===== src/rtl/neuron_cmd_ctrl_pkg.sv =====
// rtl/neuron_cmd_ctrl_pkg.sv - shared encodings and decoded-byte type for the neuron command controller
package neuron_cmd_ctrl_pkg;

  typedef enum logic [1:0] {
    NEURON_CTRL_IDLE     = 2'd0,
    NEURON_CTRL_CLEAR    = 2'd1,
    NEURON_CTRL_DISPATCH = 2'd2
  } ctrl_state_t;

  typedef enum logic [1:0] {
    NEURON_CFG_THRESH = 2'd0,
    NEURON_CFG_LEAK   = 2'd1,
    NEURON_CFG_REFRAC = 2'd2,
    NEURON_CFG_MODE   = 2'd3
  } cfg_op_t;

  // Command addresses occupy the top of the 6-bit space, so arrays larger than 61 cannot exist.
  localparam logic [5:0] NEURON_CMD_RESET = 6'd63;
  localparam logic [5:0] NEURON_CMD_ARM   = 6'd62;
  localparam logic [5:0] NEURON_CMD_CFG   = 6'd61;

  typedef struct packed {
    logic       is_reset;
    logic       is_arm;
    logic       is_cfg;
    logic       is_event;
    logic       tick;
    logic       polarity;
    logic [5:0] addr;
    cfg_op_t    cfg_op;
    logic [3:0] cfg_arg;
  } decoded_t;

  function automatic logic [7:0] sat_inc8(input logic [7:0] v);
    return (v == 8'hFF) ? v : v + 8'd1;
  endfunction

endpackage


===== src/rtl/neuron_event_decode.sv =====
// rtl/neuron_event_decode.sv - splits an input byte pair into command or event fields
module neuron_event_decode
  import neuron_cmd_ctrl_pkg::*;
(
  input  logic [7:0] in_data,
  input  logic [7:0] uio_data,
  output decoded_t   dec
);

  logic unused_uio;
  assign unused_uio = ^uio_data[1:0];

  // Tick bytes are never commands, even when their addr bits match a command code.
  always_comb begin
    dec          = '0;
    dec.tick     = in_data[7];
    dec.polarity = in_data[6];
    dec.addr     = in_data[5:0];
    dec.cfg_op   = cfg_op_t'(uio_data[3:2]);
    dec.cfg_arg  = uio_data[7:4];
    dec.is_reset = !in_data[7] && (in_data[5:0] == NEURON_CMD_RESET);
    dec.is_arm   = !in_data[7] && (in_data[5:0] == NEURON_CMD_ARM);
    dec.is_cfg   = !in_data[7] && (in_data[5:0] == NEURON_CMD_CFG);
    dec.is_event = !(dec.is_reset || dec.is_arm || dec.is_cfg);
  end

endmodule


===== src/rtl/neuron_cmd_ctrl.sv =====
// rtl/neuron_cmd_ctrl.sv - byte-level command/event sequencer in front of the neuron array core
module neuron_cmd_ctrl
  import neuron_cmd_ctrl_pkg::*;
#(
  parameter int         NUM_NEURONS    = 32,
  parameter logic [3:0] DEFAULT_THRESH = 4'd8,
  parameter logic [3:0] DEFAULT_LEAK   = 4'd1,
  parameter logic [3:0] DEFAULT_REFRAC = 4'd2,
  parameter logic [3:0] DEFAULT_MODE   = 4'd0
) (
  input  logic       clk,
  input  logic       rst,
  input  logic       in_valid,
  output logic       in_ready,
  input  logic [7:0] in_data,
  input  logic [7:0] uio_data,
  output logic       ev_valid,
  input  logic       ev_ready,
  output logic       ev_tick,
  output logic       ev_polarity,
  output logic [5:0] ev_addr,
  output logic       clr_en,
  output logic [5:0] clr_addr,
  output logic       armed,
  output logic [3:0] cfg_thresh,
  output logic [3:0] cfg_leak,
  output logic [3:0] cfg_refrac,
  output logic [3:0] cfg_mode,
  output logic [7:0] drop_cnt,
  output logic       busy
);

  localparam logic [5:0] LAST_ADDR = 6'(NUM_NEURONS - 1);

  ctrl_state_t state, state_next;
  decoded_t    dec;
  logic        accept;
  logic        in_range;
  logic        fwd;
  logic        clr_last;

  neuron_event_decode u_decode (
    .in_data  (in_data),
    .uio_data (uio_data),
    .dec      (dec)
  );

  assign in_ready = (state == NEURON_CTRL_IDLE);
  assign busy     = (state != NEURON_CTRL_IDLE);
  assign accept   = in_valid && in_ready;
  assign in_range = ({1'b0, dec.addr} < 7'(NUM_NEURONS));
  assign fwd      = dec.is_event && armed && (dec.tick || in_range);
  assign clr_last = (clr_addr == LAST_ADDR);

  always_ff @(posedge clk) begin
    if (rst) state <= NEURON_CTRL_IDLE;
    else     state <= state_next;
  end

  always_comb begin
    state_next = state;
    case (state)
      NEURON_CTRL_IDLE: begin
        if (accept) begin
          if (dec.is_reset) state_next = NEURON_CTRL_CLEAR;
          else if (fwd)     state_next = NEURON_CTRL_DISPATCH;
        end
      end
      NEURON_CTRL_CLEAR:    if (clr_last) state_next = NEURON_CTRL_IDLE;
      NEURON_CTRL_DISPATCH: if (ev_ready) state_next = NEURON_CTRL_IDLE;
      default:              state_next = NEURON_CTRL_IDLE;
    endcase
  end

  always_ff @(posedge clk) begin
    if (rst) begin
      ev_valid    <= 1'b0;
      ev_tick     <= 1'b0;
      ev_polarity <= 1'b0;
      ev_addr     <= 6'd0;
      clr_en      <= 1'b0;
      clr_addr    <= 6'd0;
      armed       <= 1'b0;
      cfg_thresh  <= DEFAULT_THRESH;
      cfg_leak    <= DEFAULT_LEAK;
      cfg_refrac  <= DEFAULT_REFRAC;
      cfg_mode    <= DEFAULT_MODE;
      drop_cnt    <= 8'd0;
    end else begin
      case (state)
        NEURON_CTRL_IDLE: begin
          if (accept) begin
            if (dec.is_reset) begin
              // clr_en rises with the state change so address 0 is cleared on the first CLEAR cycle.
              armed      <= 1'b0;
              cfg_thresh <= DEFAULT_THRESH;
              cfg_leak   <= DEFAULT_LEAK;
              cfg_refrac <= DEFAULT_REFRAC;
              cfg_mode   <= DEFAULT_MODE;
              drop_cnt   <= 8'd0;
              clr_addr   <= 6'd0;
              clr_en     <= 1'b1;
            end else if (dec.is_arm) begin
              armed <= dec.cfg_arg[0];
            end else if (dec.is_cfg) begin
              case (dec.cfg_op)
                NEURON_CFG_THRESH: cfg_thresh <= dec.cfg_arg;
                NEURON_CFG_LEAK:   cfg_leak   <= dec.cfg_arg;
                NEURON_CFG_REFRAC: cfg_refrac <= dec.cfg_arg;
                default:           cfg_mode   <= dec.cfg_arg;
              endcase
            end else if (fwd) begin
              ev_valid    <= 1'b1;
              ev_tick     <= dec.tick;
              ev_polarity <= dec.polarity;
              ev_addr     <= dec.addr;
            end else begin
              drop_cnt <= sat_inc8(drop_cnt);
            end
          end
        end
        NEURON_CTRL_CLEAR: begin
          if (clr_last) begin
            clr_en   <= 1'b0;
            clr_addr <= 6'd0;
          end else begin
            clr_addr <= clr_addr + 6'd1;
          end
        end
        NEURON_CTRL_DISPATCH: begin
          if (ev_ready) ev_valid <= 1'b0;
        end
        default: ;
      endcase
    end
  end

endmodule


===== config.mk =====
export PLATFORM = asap7
export DESIGN_NAME = neuron_cmd_ctrl
export DESIGN_NICKNAME = d
export VERILOG_FILES = /design/src/rtl/neuron_cmd_ctrl_pkg.sv /design/src/rtl/neuron_event_decode.sv /design/src/rtl/neuron_cmd_ctrl.sv
export SDC_FILE = /design/constraint.sdc
export NUM_CORES = 1
export LEC_CHECK = 0
export BUFFER_PORTS_ARGS = -buffer_cell BUFx2_ASAP7_75t_R
export CAP_MARGIN = 20
export CORE_MARGIN = 1.2
export CORE_UTILIZATION = 50
export CORNER = TC
export CTS_BUF_LIST = BUFx4_ASAP7_75t_R
export DETAILED_ROUTE_END_ITERATION = 12
export PLACE_DENSITY = 0.79
export SYNTH_ARGS = -nofsm -noshare
export SYNTH_HDL_FRONTEND = slang
export SYNTH_SLANG_ARGS = --single-unit

===== constraint.sdc =====
# times in ps, capacitances in fF
create_clock -name clk -period 240 [get_ports clk]
set_input_delay 48 -clock clk [delete_from_list [all_inputs] [get_ports clk]]
set_output_delay 48 -clock clk [all_outputs]
set_load 2 [all_outputs]

Word level (Yosys, flattened, before mapping)
Index checks and enable logic that the tools add are counted.
{ "totals": {"output_inout_bits": 43, "regBits": 43, "in_bits": 20, "wordCells": 119} }
{ "op_classes": {"addsub": 2, "n_eq_ne": 23, "n_bitwise": 3, "n_reduce_logical": 33, "n_mux": 44, "magnitude_cmp": 1} }
{ "op_table": {"columns": ["cell", "count"], "rows": [
  ["4-bit two-way mux", 16],
  ["8-bit two-way mux", 5],
  ["5-bit AND reduction", 4],
  ["6-bit == test (second input constant)", 3],
  ["6-bit two-way mux", 3],
  ["2-bit nonzero test", 8],
  ["2-bit inequality test (second input constant)", 7],
  ["2-bit by 1-bit inequality test with 1-bit output (second input constant)", 6],
  ["6-bit one-hot mux with 2 select lines", 1],
  ["6-bit AND reduction", 2],
  ["1-bit two-way mux", 11],
  ["2-bit two-way mux", 5],
  ["8-bit by 1-bit adder with 8-bit output (second input constant)", 1],
  ["8-bit == test (second input constant)", 1],
  ["4-bit AND reduction", 2],
  ["7-bit AND reduction", 1],
  ["6-bit by 1-bit adder with 6-bit output (second input constant)", 1],
  ["6-bit by 5-bit == test with 1-bit output (second input constant)", 1],
  ["1-bit logical AND", 6],
  ["6-bit < comparator (second input constant)", 1],
  ["2-bit one-hot mux with 3 select lines", 1],
  ["3-bit AND reduction", 2],
  ["2-bit by 1-bit == test with 1-bit output (second input constant)", 2],
  ["2-bit == test (second input constant)", 2],
  ["other kinds (7)", 14]
]} }

Longest topological paths before layout
Gate-level depths: netlist of the first run.
{ "depth": {"word_depth": 13, "mapped_depth": 7, "depth_no_buf": 5} }

Cells and area by module
Synthesis of the first run repeated with hierarchy kept, for this count alone.
{ "unflattened": {"hier_cells": 272, "hier_area_um2": 32.820} }
{ "by_module_without_submodules": {"columns": ["mod", "n_inst", "cells_per_inst", "area_per_inst_um2", "seq_area_each_um2"], "rows": [
  ["neuron_cmd_ctrl", 1, 248, 30.749, 12.539],
  ["neuron_event_decode", 1, 24, 2.070, 0.000]
]} }

Worst setup path before layout of the first run
No wires, ideal clock.
{ "synth_timing": {"path_type": "reg2reg", "startpoint": "register drop_cnt[3]", "endpoint": "register drop_cnt[2]", "period_less_slack_ps": 259.4, "stages_incl_launch_ff": 6, "n_path_buf": 0, "required_ps": 219.9, "setup_ps": 20.1, "path_slack_ps": -19.4, "t_arrival_ps": 239.2, "cell_sequence": "DFFHQNx1 -> OR4x1 -> OR5x1 -> NOR2x2 -> OR3x1 -> AND3x2"} }
{ "synth_between": {"elab_chain_cells": 3} }
{ "synth_rtl": {"columns": ["item", "line", "rtl"], "rows": [
  ["start, declared", "neuron_cmd_ctrl.sv:29", "output logic [7:0] drop_cnt,"],
  ["start signal, assigned", "neuron_cmd_ctrl.sv:118", "drop_cnt <= sat_inc8(drop_cnt);"],
  ["8-bit == test", "neuron_cmd_ctrl_pkg.sv:35", "return (v == 8'hFF) ? v : v + 8'd1;"],
  ["2-bit inequality test (no source line)", null, null],
  ["6-bit AND reduction (no source line)", null, null]
]} }
No other way between the ends.
A chain may end at the register's enable or synchronous reset.

Final worst setup path of the first run
{ "layout_timing": {"startpoint": "register drop_cnt[5]", "endpoint": "register drop_cnt[2]"} }
Same word-level chain as after synthesis.

==> impl_results.md, run 1 <==
- First-pass GRT wire length: around 1100 um
- Peak supply drop: around 3100 uV
- Tightest Hold Check Type: in2reg
- Pwr/cell area: about 8700 nW/um2
- Slowest cell on crit path: DFFHQNx1
- Maximum fanout along the worst path: 4
- Number of global-route vias before repair: 2713
- Mapped Avg Cell Area: around 0.12 um2
- CTS buffer count: 5
- Endpoints failing hold: 0
- CTS H-tree depth: 2
- F_max: around 3900 MHz
- Fraction of layout cells with a size suffix above 1: 0.413
- # setup viols final: 5
- Register area: between 10 and 15 um2
- Static Leak: between 40 and 50 nW
- Critical path class: reg2reg
- Critical Path End Type: flop
- Final hold slack: between 20 and 25 ps
- Worst Max-Slew Pin Slew: 92.7 ps
- P&R area growth vs syn: 32.7%
- CTS tree: done
- Antenna cells: 0
- Relative slew slack: 0.710
- Pre-antenna DRT Iters: 4
- I/O pin total: 63
- Wirelength, routed: roughly 700 um
- Asr flop ratio synth: 0
- Total power: around 380 uW
- Post-synth cell types: 29
- Crit path max-delay family: simple AND/OR/NAND/NOR gates
- Row cnt: 29
- Yosys top cell by area: DFFHQNx1
- DRC viols: 0
- Min Tclk post-route: between 200 and 300 ps
- Total die area: approximately 110 um2
- Unrepaired setup endpoints after global routing: true
- Ratio of final minimum period to clock period: 1.07
- Crit-path cells: OR4x1 > OR5x1 > BUFx3 > OA211x2 > AO21x1 > AND3x2
- Worst Clk Skew: approximately 4.6 ps
- Final ANT Viol Nets: 0
- Max-cap viol count: 0
- CP peak stage delay: between 50 and 60 ps
- Seq cells post-synth: 43
- Multi-input combinational cell area: ~17 um2
- Port Buffers: 60
- Avg WL per Cell: roughly 1.6 um
- Largest net degree at the start of global routing: 27
- Worst Path Required: just under 300 ps
- Final #Nets: between 300 and 400
- Die Height: 10.5 um
- DR iter-0 viols: 21
- CORE AREA: roughly 63 um2
- Clk sinks: 43
- Gate Count Post-Synth: 273
- Synth Flop Type: DFFHQNx1
- Failing checks: negative setup slack
- Worst path arrival time: between 300 and 400 ps
- Total track usage: 0.0779
- Maximum clock path buffer count: 2
- Vias: 2785
- Total length of routed M4 wires: between 60 and 70 um
- WL M3: between 300 and 400 um
- Startpoint Class: flop
- Pre-CTS WS: -31.6 ps
- Root buffer cell: BUFx4
- Via density: approximately 6.4
- Slew Limit Fails: 0
- Clock Latency Late Sink: ~56 ps
- RD Place Congestion: between 0.5 and 0.6
- Clk slew on worst S/H paths: 26 ps
- M2 Routed Length: between 200 and 300 um
- Final setup margin: -16.3 ps
- CTS Hold Buffers Added: 0
- GR Overflow Total: 0
- Die X-Extent: around 10 um
- WP buf/inv: 1
- FILL cells: approximately 370
- Seq/Total Area, Yosys: 0.382
- Core Util, Final: 0.691
- Top cell type's share of synthesized area: 0.382
- Synth top area cells: DFFHQNx1 (38%), OR3x1 (9.3%), INVx1 (7.2%)
- Status: complete, but fails checks
- Setup Total Neg Slack: -49.2 ps
- Initial Util: 0.520
- Mapped cell area: about 33 um2
- Syn nets: 293
- Yosys warning total: 1
- Dpl hpwl: ~550 um
==> final timing paths <==
kind | from | end | slack [ps] | cells after the start
worst max register to register | drop_cnt[5] | drop_cnt[2] | -16 | 6
worst min register to register | ev_valid | ev_valid | 58 | 1
worst max-delay path | drop_cnt[5] | drop_cnt[2] | -16 | 6
worst min-delay path | in_data[6] | ev_polarity | 23 | 2
==> sequential cells by signal, summed over array words and instances, names as in the netlist <==
register,cells
ev_addr,6
cfg_mode,4
ev_polarity,1
state,2
ev_tick,1
armed,1
clr_en,1
cfg_thresh,4
drop_cnt,8
cfg_refrac,4
cfg_leak,4
clr_addr,6
ev_valid,1
==> logic make-up (layout without fill, tap and decap cells) <==
| logic type | count (synthesis) | count (layout) | synth area share |
|---|---|---|---|
| compound gates | 68 | 68 | 0.232 |
| xor+xnor | 1 | 1 | 0.00489 |
| buf+inv | 67 | 174 | 0.106 |
| flops | 43 | 43 | 0.382 |
| simple gates | 94 | 94 | 0.275 |
==> timing repair <==
action	in CTS	in global routing
setup buffers	4	3
pin swaps	8	15
gates resized for setup	1	7
hold endpoints to repair	0	0
endpoints found under the setup margin	6	21
==> metrics by stage <==
stage | cells | instance area, um2
floorplan | 273 | 33.0
global placement | 424 | 41.9
detailed placement | 424 | 41.9
CTS | 435 | 43.0
global route | 438 | 43.5
finish | 438 | 43.5
==> metal layers <==
layer / vias to the layer above / GRT usage / part of all wire
M7: - / 0 / 0
M2: 1450 / 0.170 / 0.37
M4: 36 / 0.0303 / 0.099
M1: 1142 / - / -
M5: 0 / 0.0250 / 0.040
M6: 0 / 0 / 0
M3: 157 / 0.154 / 0.48
==> layout by cell type, fill, tap and decap left out, types with 4 or more instances in the layout <==
master	instances
OA211x2	13
AND2x2	7
AOI21x1	7
BUFx2	59
INVx1	52
OAI21x1	20
OR4x1	8
OR3x1	35
DFFHQNx1	43
AND4x1	5
BUFx4	7
AND3x1	9
NAND2x1	7
NOR2x1	8
OR5x1	4
AO21x1	18
OA21x2	5
BUFx3	50
==> where the power goes <==
group / total (mW) / internal [mW] / switching (mW)
logic: 0.0442 / 0.0201 / 0.0240
clock network: 0.120 / 0.0536 / 0.0664
registers: 0.213 / 0.212 / 0.000828
total: 0.377 / 0.286 / 0.0912
==> synth_stat cells (all sizes together), types with 3 or more instances <==
cell and instances:
OR3 35, AOI21 7, AND2 10, OR5 4
OA21 5, AO21 18, INV 55, OAI21 20
OA211 13, BUF 12, NOR2 9, DFFHQN 43
AND4 5, AND3 11, AOI211 3, OR4 8
NAND2 9
==> layout make-up <==
class                   count  share of cell area
multi-input cells         163               0.392
well taps                  58              0.0389
inverters                  55              0.0566
repair buffers            111               0.206
clock buffers               7              0.0164
flip-flops and latches     43               0.288
clock inverters             1             0.00134
Note: power is estimated with default switching activity, not from simulation.
==> inputs of run 2 (changes only) <==
--- a/config.mk
+++ b/config.mk
@@ -5,12 +5,14 @@
 export SDC_FILE = /design/constraint.sdc
 export NUM_CORES = 1
 export LEC_CHECK = 0
+export ABC_AREA = 1
 export BUFFER_PORTS_ARGS = -buffer_cell BUFx2_ASAP7_75t_R
 export CAP_MARGIN = 20
 export CORE_MARGIN = 1.2
-export CORE_UTILIZATION = 50
+export CORE_UTILIZATION = 51
 export CORNER = TC
 export CTS_BUF_LIST = BUFx4_ASAP7_75t_R
+export CTS_CLUSTER_DIAMETER = 50
 export DETAILED_ROUTE_END_ITERATION = 12
 export PLACE_DENSITY = 0.79
 export SYNTH_ARGS = -nofsm -noshare
==> impl_results.md, run 2 <==
- Logic pwr share: 0.146 (+0.029)
- Maximum clock path buffer count: 2 (unchanged)
- Tightest Hold Check Type: in2reg
- Fraction of layout cells with a size suffix above 1: 0.433 (+0.0198)
- Sequential power share: 0.548 (-0.017)
- Hold Crit Depth: 2 (unchanged)
- Gate Count Post-Synth: 313 (+15%)
- FF-to-FF End: cfg_mode[2]
- Relative slew slack: 0.756 (+0.0455)
- Seq/Total Area, Yosys: 0.340 (-0.0429)
- Largest net degree at the start of global routing: 20 (-26%)
- I/O pin total: 63 (unchanged)
- Port Buffers: 60 (unchanged)
- Max FFs per register: 8 (unchanged)
- Min Tclk post-route: 247 ps (-9.49 ps)
- Row cnt: 30 (+3.4%)
- CTS buffer count: 5 (unchanged)
- Avg WL per Cell: 1.48 um (-7.0%)
- Vias: 2837 (+1.9%)
- Clock Latency Late Sink: 56 ps (about the same)
- Die Height: 10.9 um (+3.9%)
- Dpl hpwl: 587 um (+7.5%)
- Clk sinks: 43 (unchanged)
- P&R area growth vs syn: 32.1%
- RD Place Congestion: 0.548 (-0.40%)
- Clock power share: 0.306 (-0.012)
- Commonest non-fill, non-tap cell in the layout: BUFx2
- Net Sw Frac: 0.265 (+0.0232)
- Syn nets: 333 (+14%)
- Most frequent cells in the layout: BUFx2 (60), INVx1 (56), DFFHQNx1 (43), BUFx3 (38), NOR2x1 (35)
- Synth Flop Type: DFFHQNx1
- Multi-input combinational cell area: 21.7 um2 (+27%)
- Static Leak: 51.8 nW (+12%)
- Seq cells post-synth: 43 (unchanged)
- # setup viols final: 21 (+16)
- Most instantiated cells after synthesis: INVx1 (59), DFFHQNx1 (43), NOR2x1 (39)
- Worst Path Required: 192 ps (-102 ps)
- Total power: 389 uW (+3.1%)
- Worst path arrival time: 199 ps (-111 ps)
- Setup Total Neg Slack: -74.0 ps (-24.8 ps)
- DR iter-0 viols: 53 (+150%)
- Slew Limit Fails: 0 (unchanged)
- Startpoint Class: flop
- Wirelength, routed: 717 um (+3.0%)
- R2r setup slk: -5 ps (+11 ps)
- R2r worst-path depth: 9 (+3)
- Asr flop ratio synth: 0 (unchanged)
- R2R Path Start: state[0]
- Via density: 5.85 (-8.0%)
- Critical path class: reg2out
- Unrepaired setup endpoints after global routing: true
- First-pass GRT wire length: 1220 um (+6.1%)
- Ratio of final minimum period to clock period: 1.03 (-0.0396)
- Synth top area cells: DFFHQNx1 (34%), NOR2x1 (9.2%), OAI21x1 (9.2%)
- Worst Clk Skew: 3.16 ps (-1.48 ps)
- Sw Pwr: 103 uW (+13%)
- Status: complete, but fails checks
- Top cell type's share of synthesized area: 0.340 (-0.0429)
- CTS tree: done
- CTS Hold Buffers Added: 0 (unchanged)
- Total track usage: 0.0763 (-0.00160)
- Internal power: 286 uW (about the same)
- Mapped Avg Cell Area: 0.118 um2 (-1.8%)
- Final ANT Viol Nets: 0 (unchanged)
- Maximum fanout along the worst path: 4 (unchanged)
- Hold_sp: in_data[6]
- Endpoints failing hold: 0 (unchanged)
- Post-synth cell types: 26 (-10%)
- Pre-antenna DRT Iters: 2 (-2)
- Worst Max-Slew Pin Slew: 78.1 ps (-14.6 ps)
- Registers with the most flip-flops: drop_cnt x8, clr_addr x6, ev_addr x6
- Hold Path End: ev_polarity
- Yosys top cell by area: DFFHQNx1
- Final #Nets: 444 (+11%)
- Antenna cells: 0 (unchanged)
- Top reg by flops: drop_cnt
- Peak supply drop: 2710 uV (-13%)
- CTS H-tree depth: 2 (unchanged)
- Die X-Extent: 10.9 um (+3.9%)
- Yosys warning total: 1 (unchanged)
- Failing checks: negative setup slack
- Initial Util: 0.541 (+0.0208)
- Number of global-route vias before repair: 2879 (+6.1%)
- Core Util, Final: 0.715 (+0.0244)
- FILL cells: 376 (+2.7%)
- Max-cap viol count: 0 (unchanged)
- Most common cell in the netlist: INVx1
- DRC viols: 0 (unchanged)
- Register area: 12.5 um2 (unchanged)
- Critical Path End Type: output pin
- GR Overflow Total: 0 (unchanged)
- Final setup margin: -6.78 ps (+9.49 ps)
- Root buffer cell: BUFx4
- CORE AREA: 68.2 um2 (+8.3%)
- Pwr/cell area: 7980 nW/um2 (-8.0%)
- Mapped cell area: 36.9 um2 (+13%)
- F_max: 4050 MHz (+3.8%)
- Total die area: 119 um2 (+8.0%)
- Clk slew on worst S/H paths: 25 ps (about the same)
[run 2: changes by cell type after synthesis, moves of 6 or more]
cell     before  now
AND2x2       10   17
AND3x1        9    3
AOI21x1       7   21
NAND2x1       9   31
NOR2x1        8   39
NOR2x2        1    7
OA211x2      13    2
OA21x2        5   18
OAI21x1      20   29
OR3x1        35    2
OR4x1         8    0
[run 2: cell families after synthesis]
| logic type | synth area share |
|---|---|
| and+or+nand+nor | 0.277 |
| AOI/OAI and AO/OA | 0.269 |
| buffers and inverters | 0.0837 |
| DFF | 0.340 |
| xor gates and xnor gates | 0.0304 |
[run 2: how the worst max path moves through the flow]
stage,startpoint,cells past startpoint,end
2_1_floorplan,state[1],7,cfg_mode[0]
3_3_place_gp,in_data[7],9,cfg_thresh[2]
3_5_place_dp,in_data[7],9,cfg_thresh[0]
4_1_cts,state[1],4,in_ready
5_1_grt,state[0],4,in_ready
6_report,state[0],4,in_ready
[run 2: power groups by stage]
| stage | combinational [mW] | sequential (mW) | clock, mW |
|---|---|---|---|
| 2_1_floorplan | 0.0343 | 0.223 | 0 |
| 3_3_place_gp | 0.0556 | 0.223 | 0 |
| 3_5_place_dp | 0.0563 | 0.223 | 0 |
| 4_1_cts | 0.0567 | 0.213 | 0.120 |
| 5_1_grt | 0.0596 | 0.213 | 0.126 |
| 6_report | 0.0567 | 0.213 | 0.119 |
[run 2: layout make-up]
class	count	share of cell area
clock buffers	6	0.0126
clock inverters	2	0.00299
inverters	60	0.0553
multi-input cells	205	0.446
flip-flops and latches	43	0.257
well taps	60	0.0359
repair buffers	109	0.191
[run 2: per-layer routing]
layer	vias up	wire [um]	global-route usage
M4	34	61	0.0263
M1	1201	-	-
M7	-	0	0
M5	0	30	0.0244
M2	1450	266	0.154
M3	152	359	0.163
M6	0	0	0
[run 2: worst max-delay path: stages (launching register included)]
cell	delay, ps
DFFHQNx1	64
NAND2x2	20
BUFx3	24
INVx2	11
BUFx2	23
[run 2: repair_timing]
action                     in CTS  in global routing
gates resized for setup         4                  5
setup buffers                   9                  0
setup endpoints to repair       2                 33
pin swaps                      12                 14
cloned                          0                  1
[run 2: metrics by stage]
stage	setup WS (ps)	instance area, um2	instances	hold WS (ps)
global route	-14.4	48.8	485	9.06
floorplan	-31.4	37.1	313	56.6
detailed placement	-13.7	46.6	467	61.8
CTS	-7.74	48.4	484	10.8
finish	-6.78	48.8	485	11.6
global placement	-10.4	46.6	467	59.2
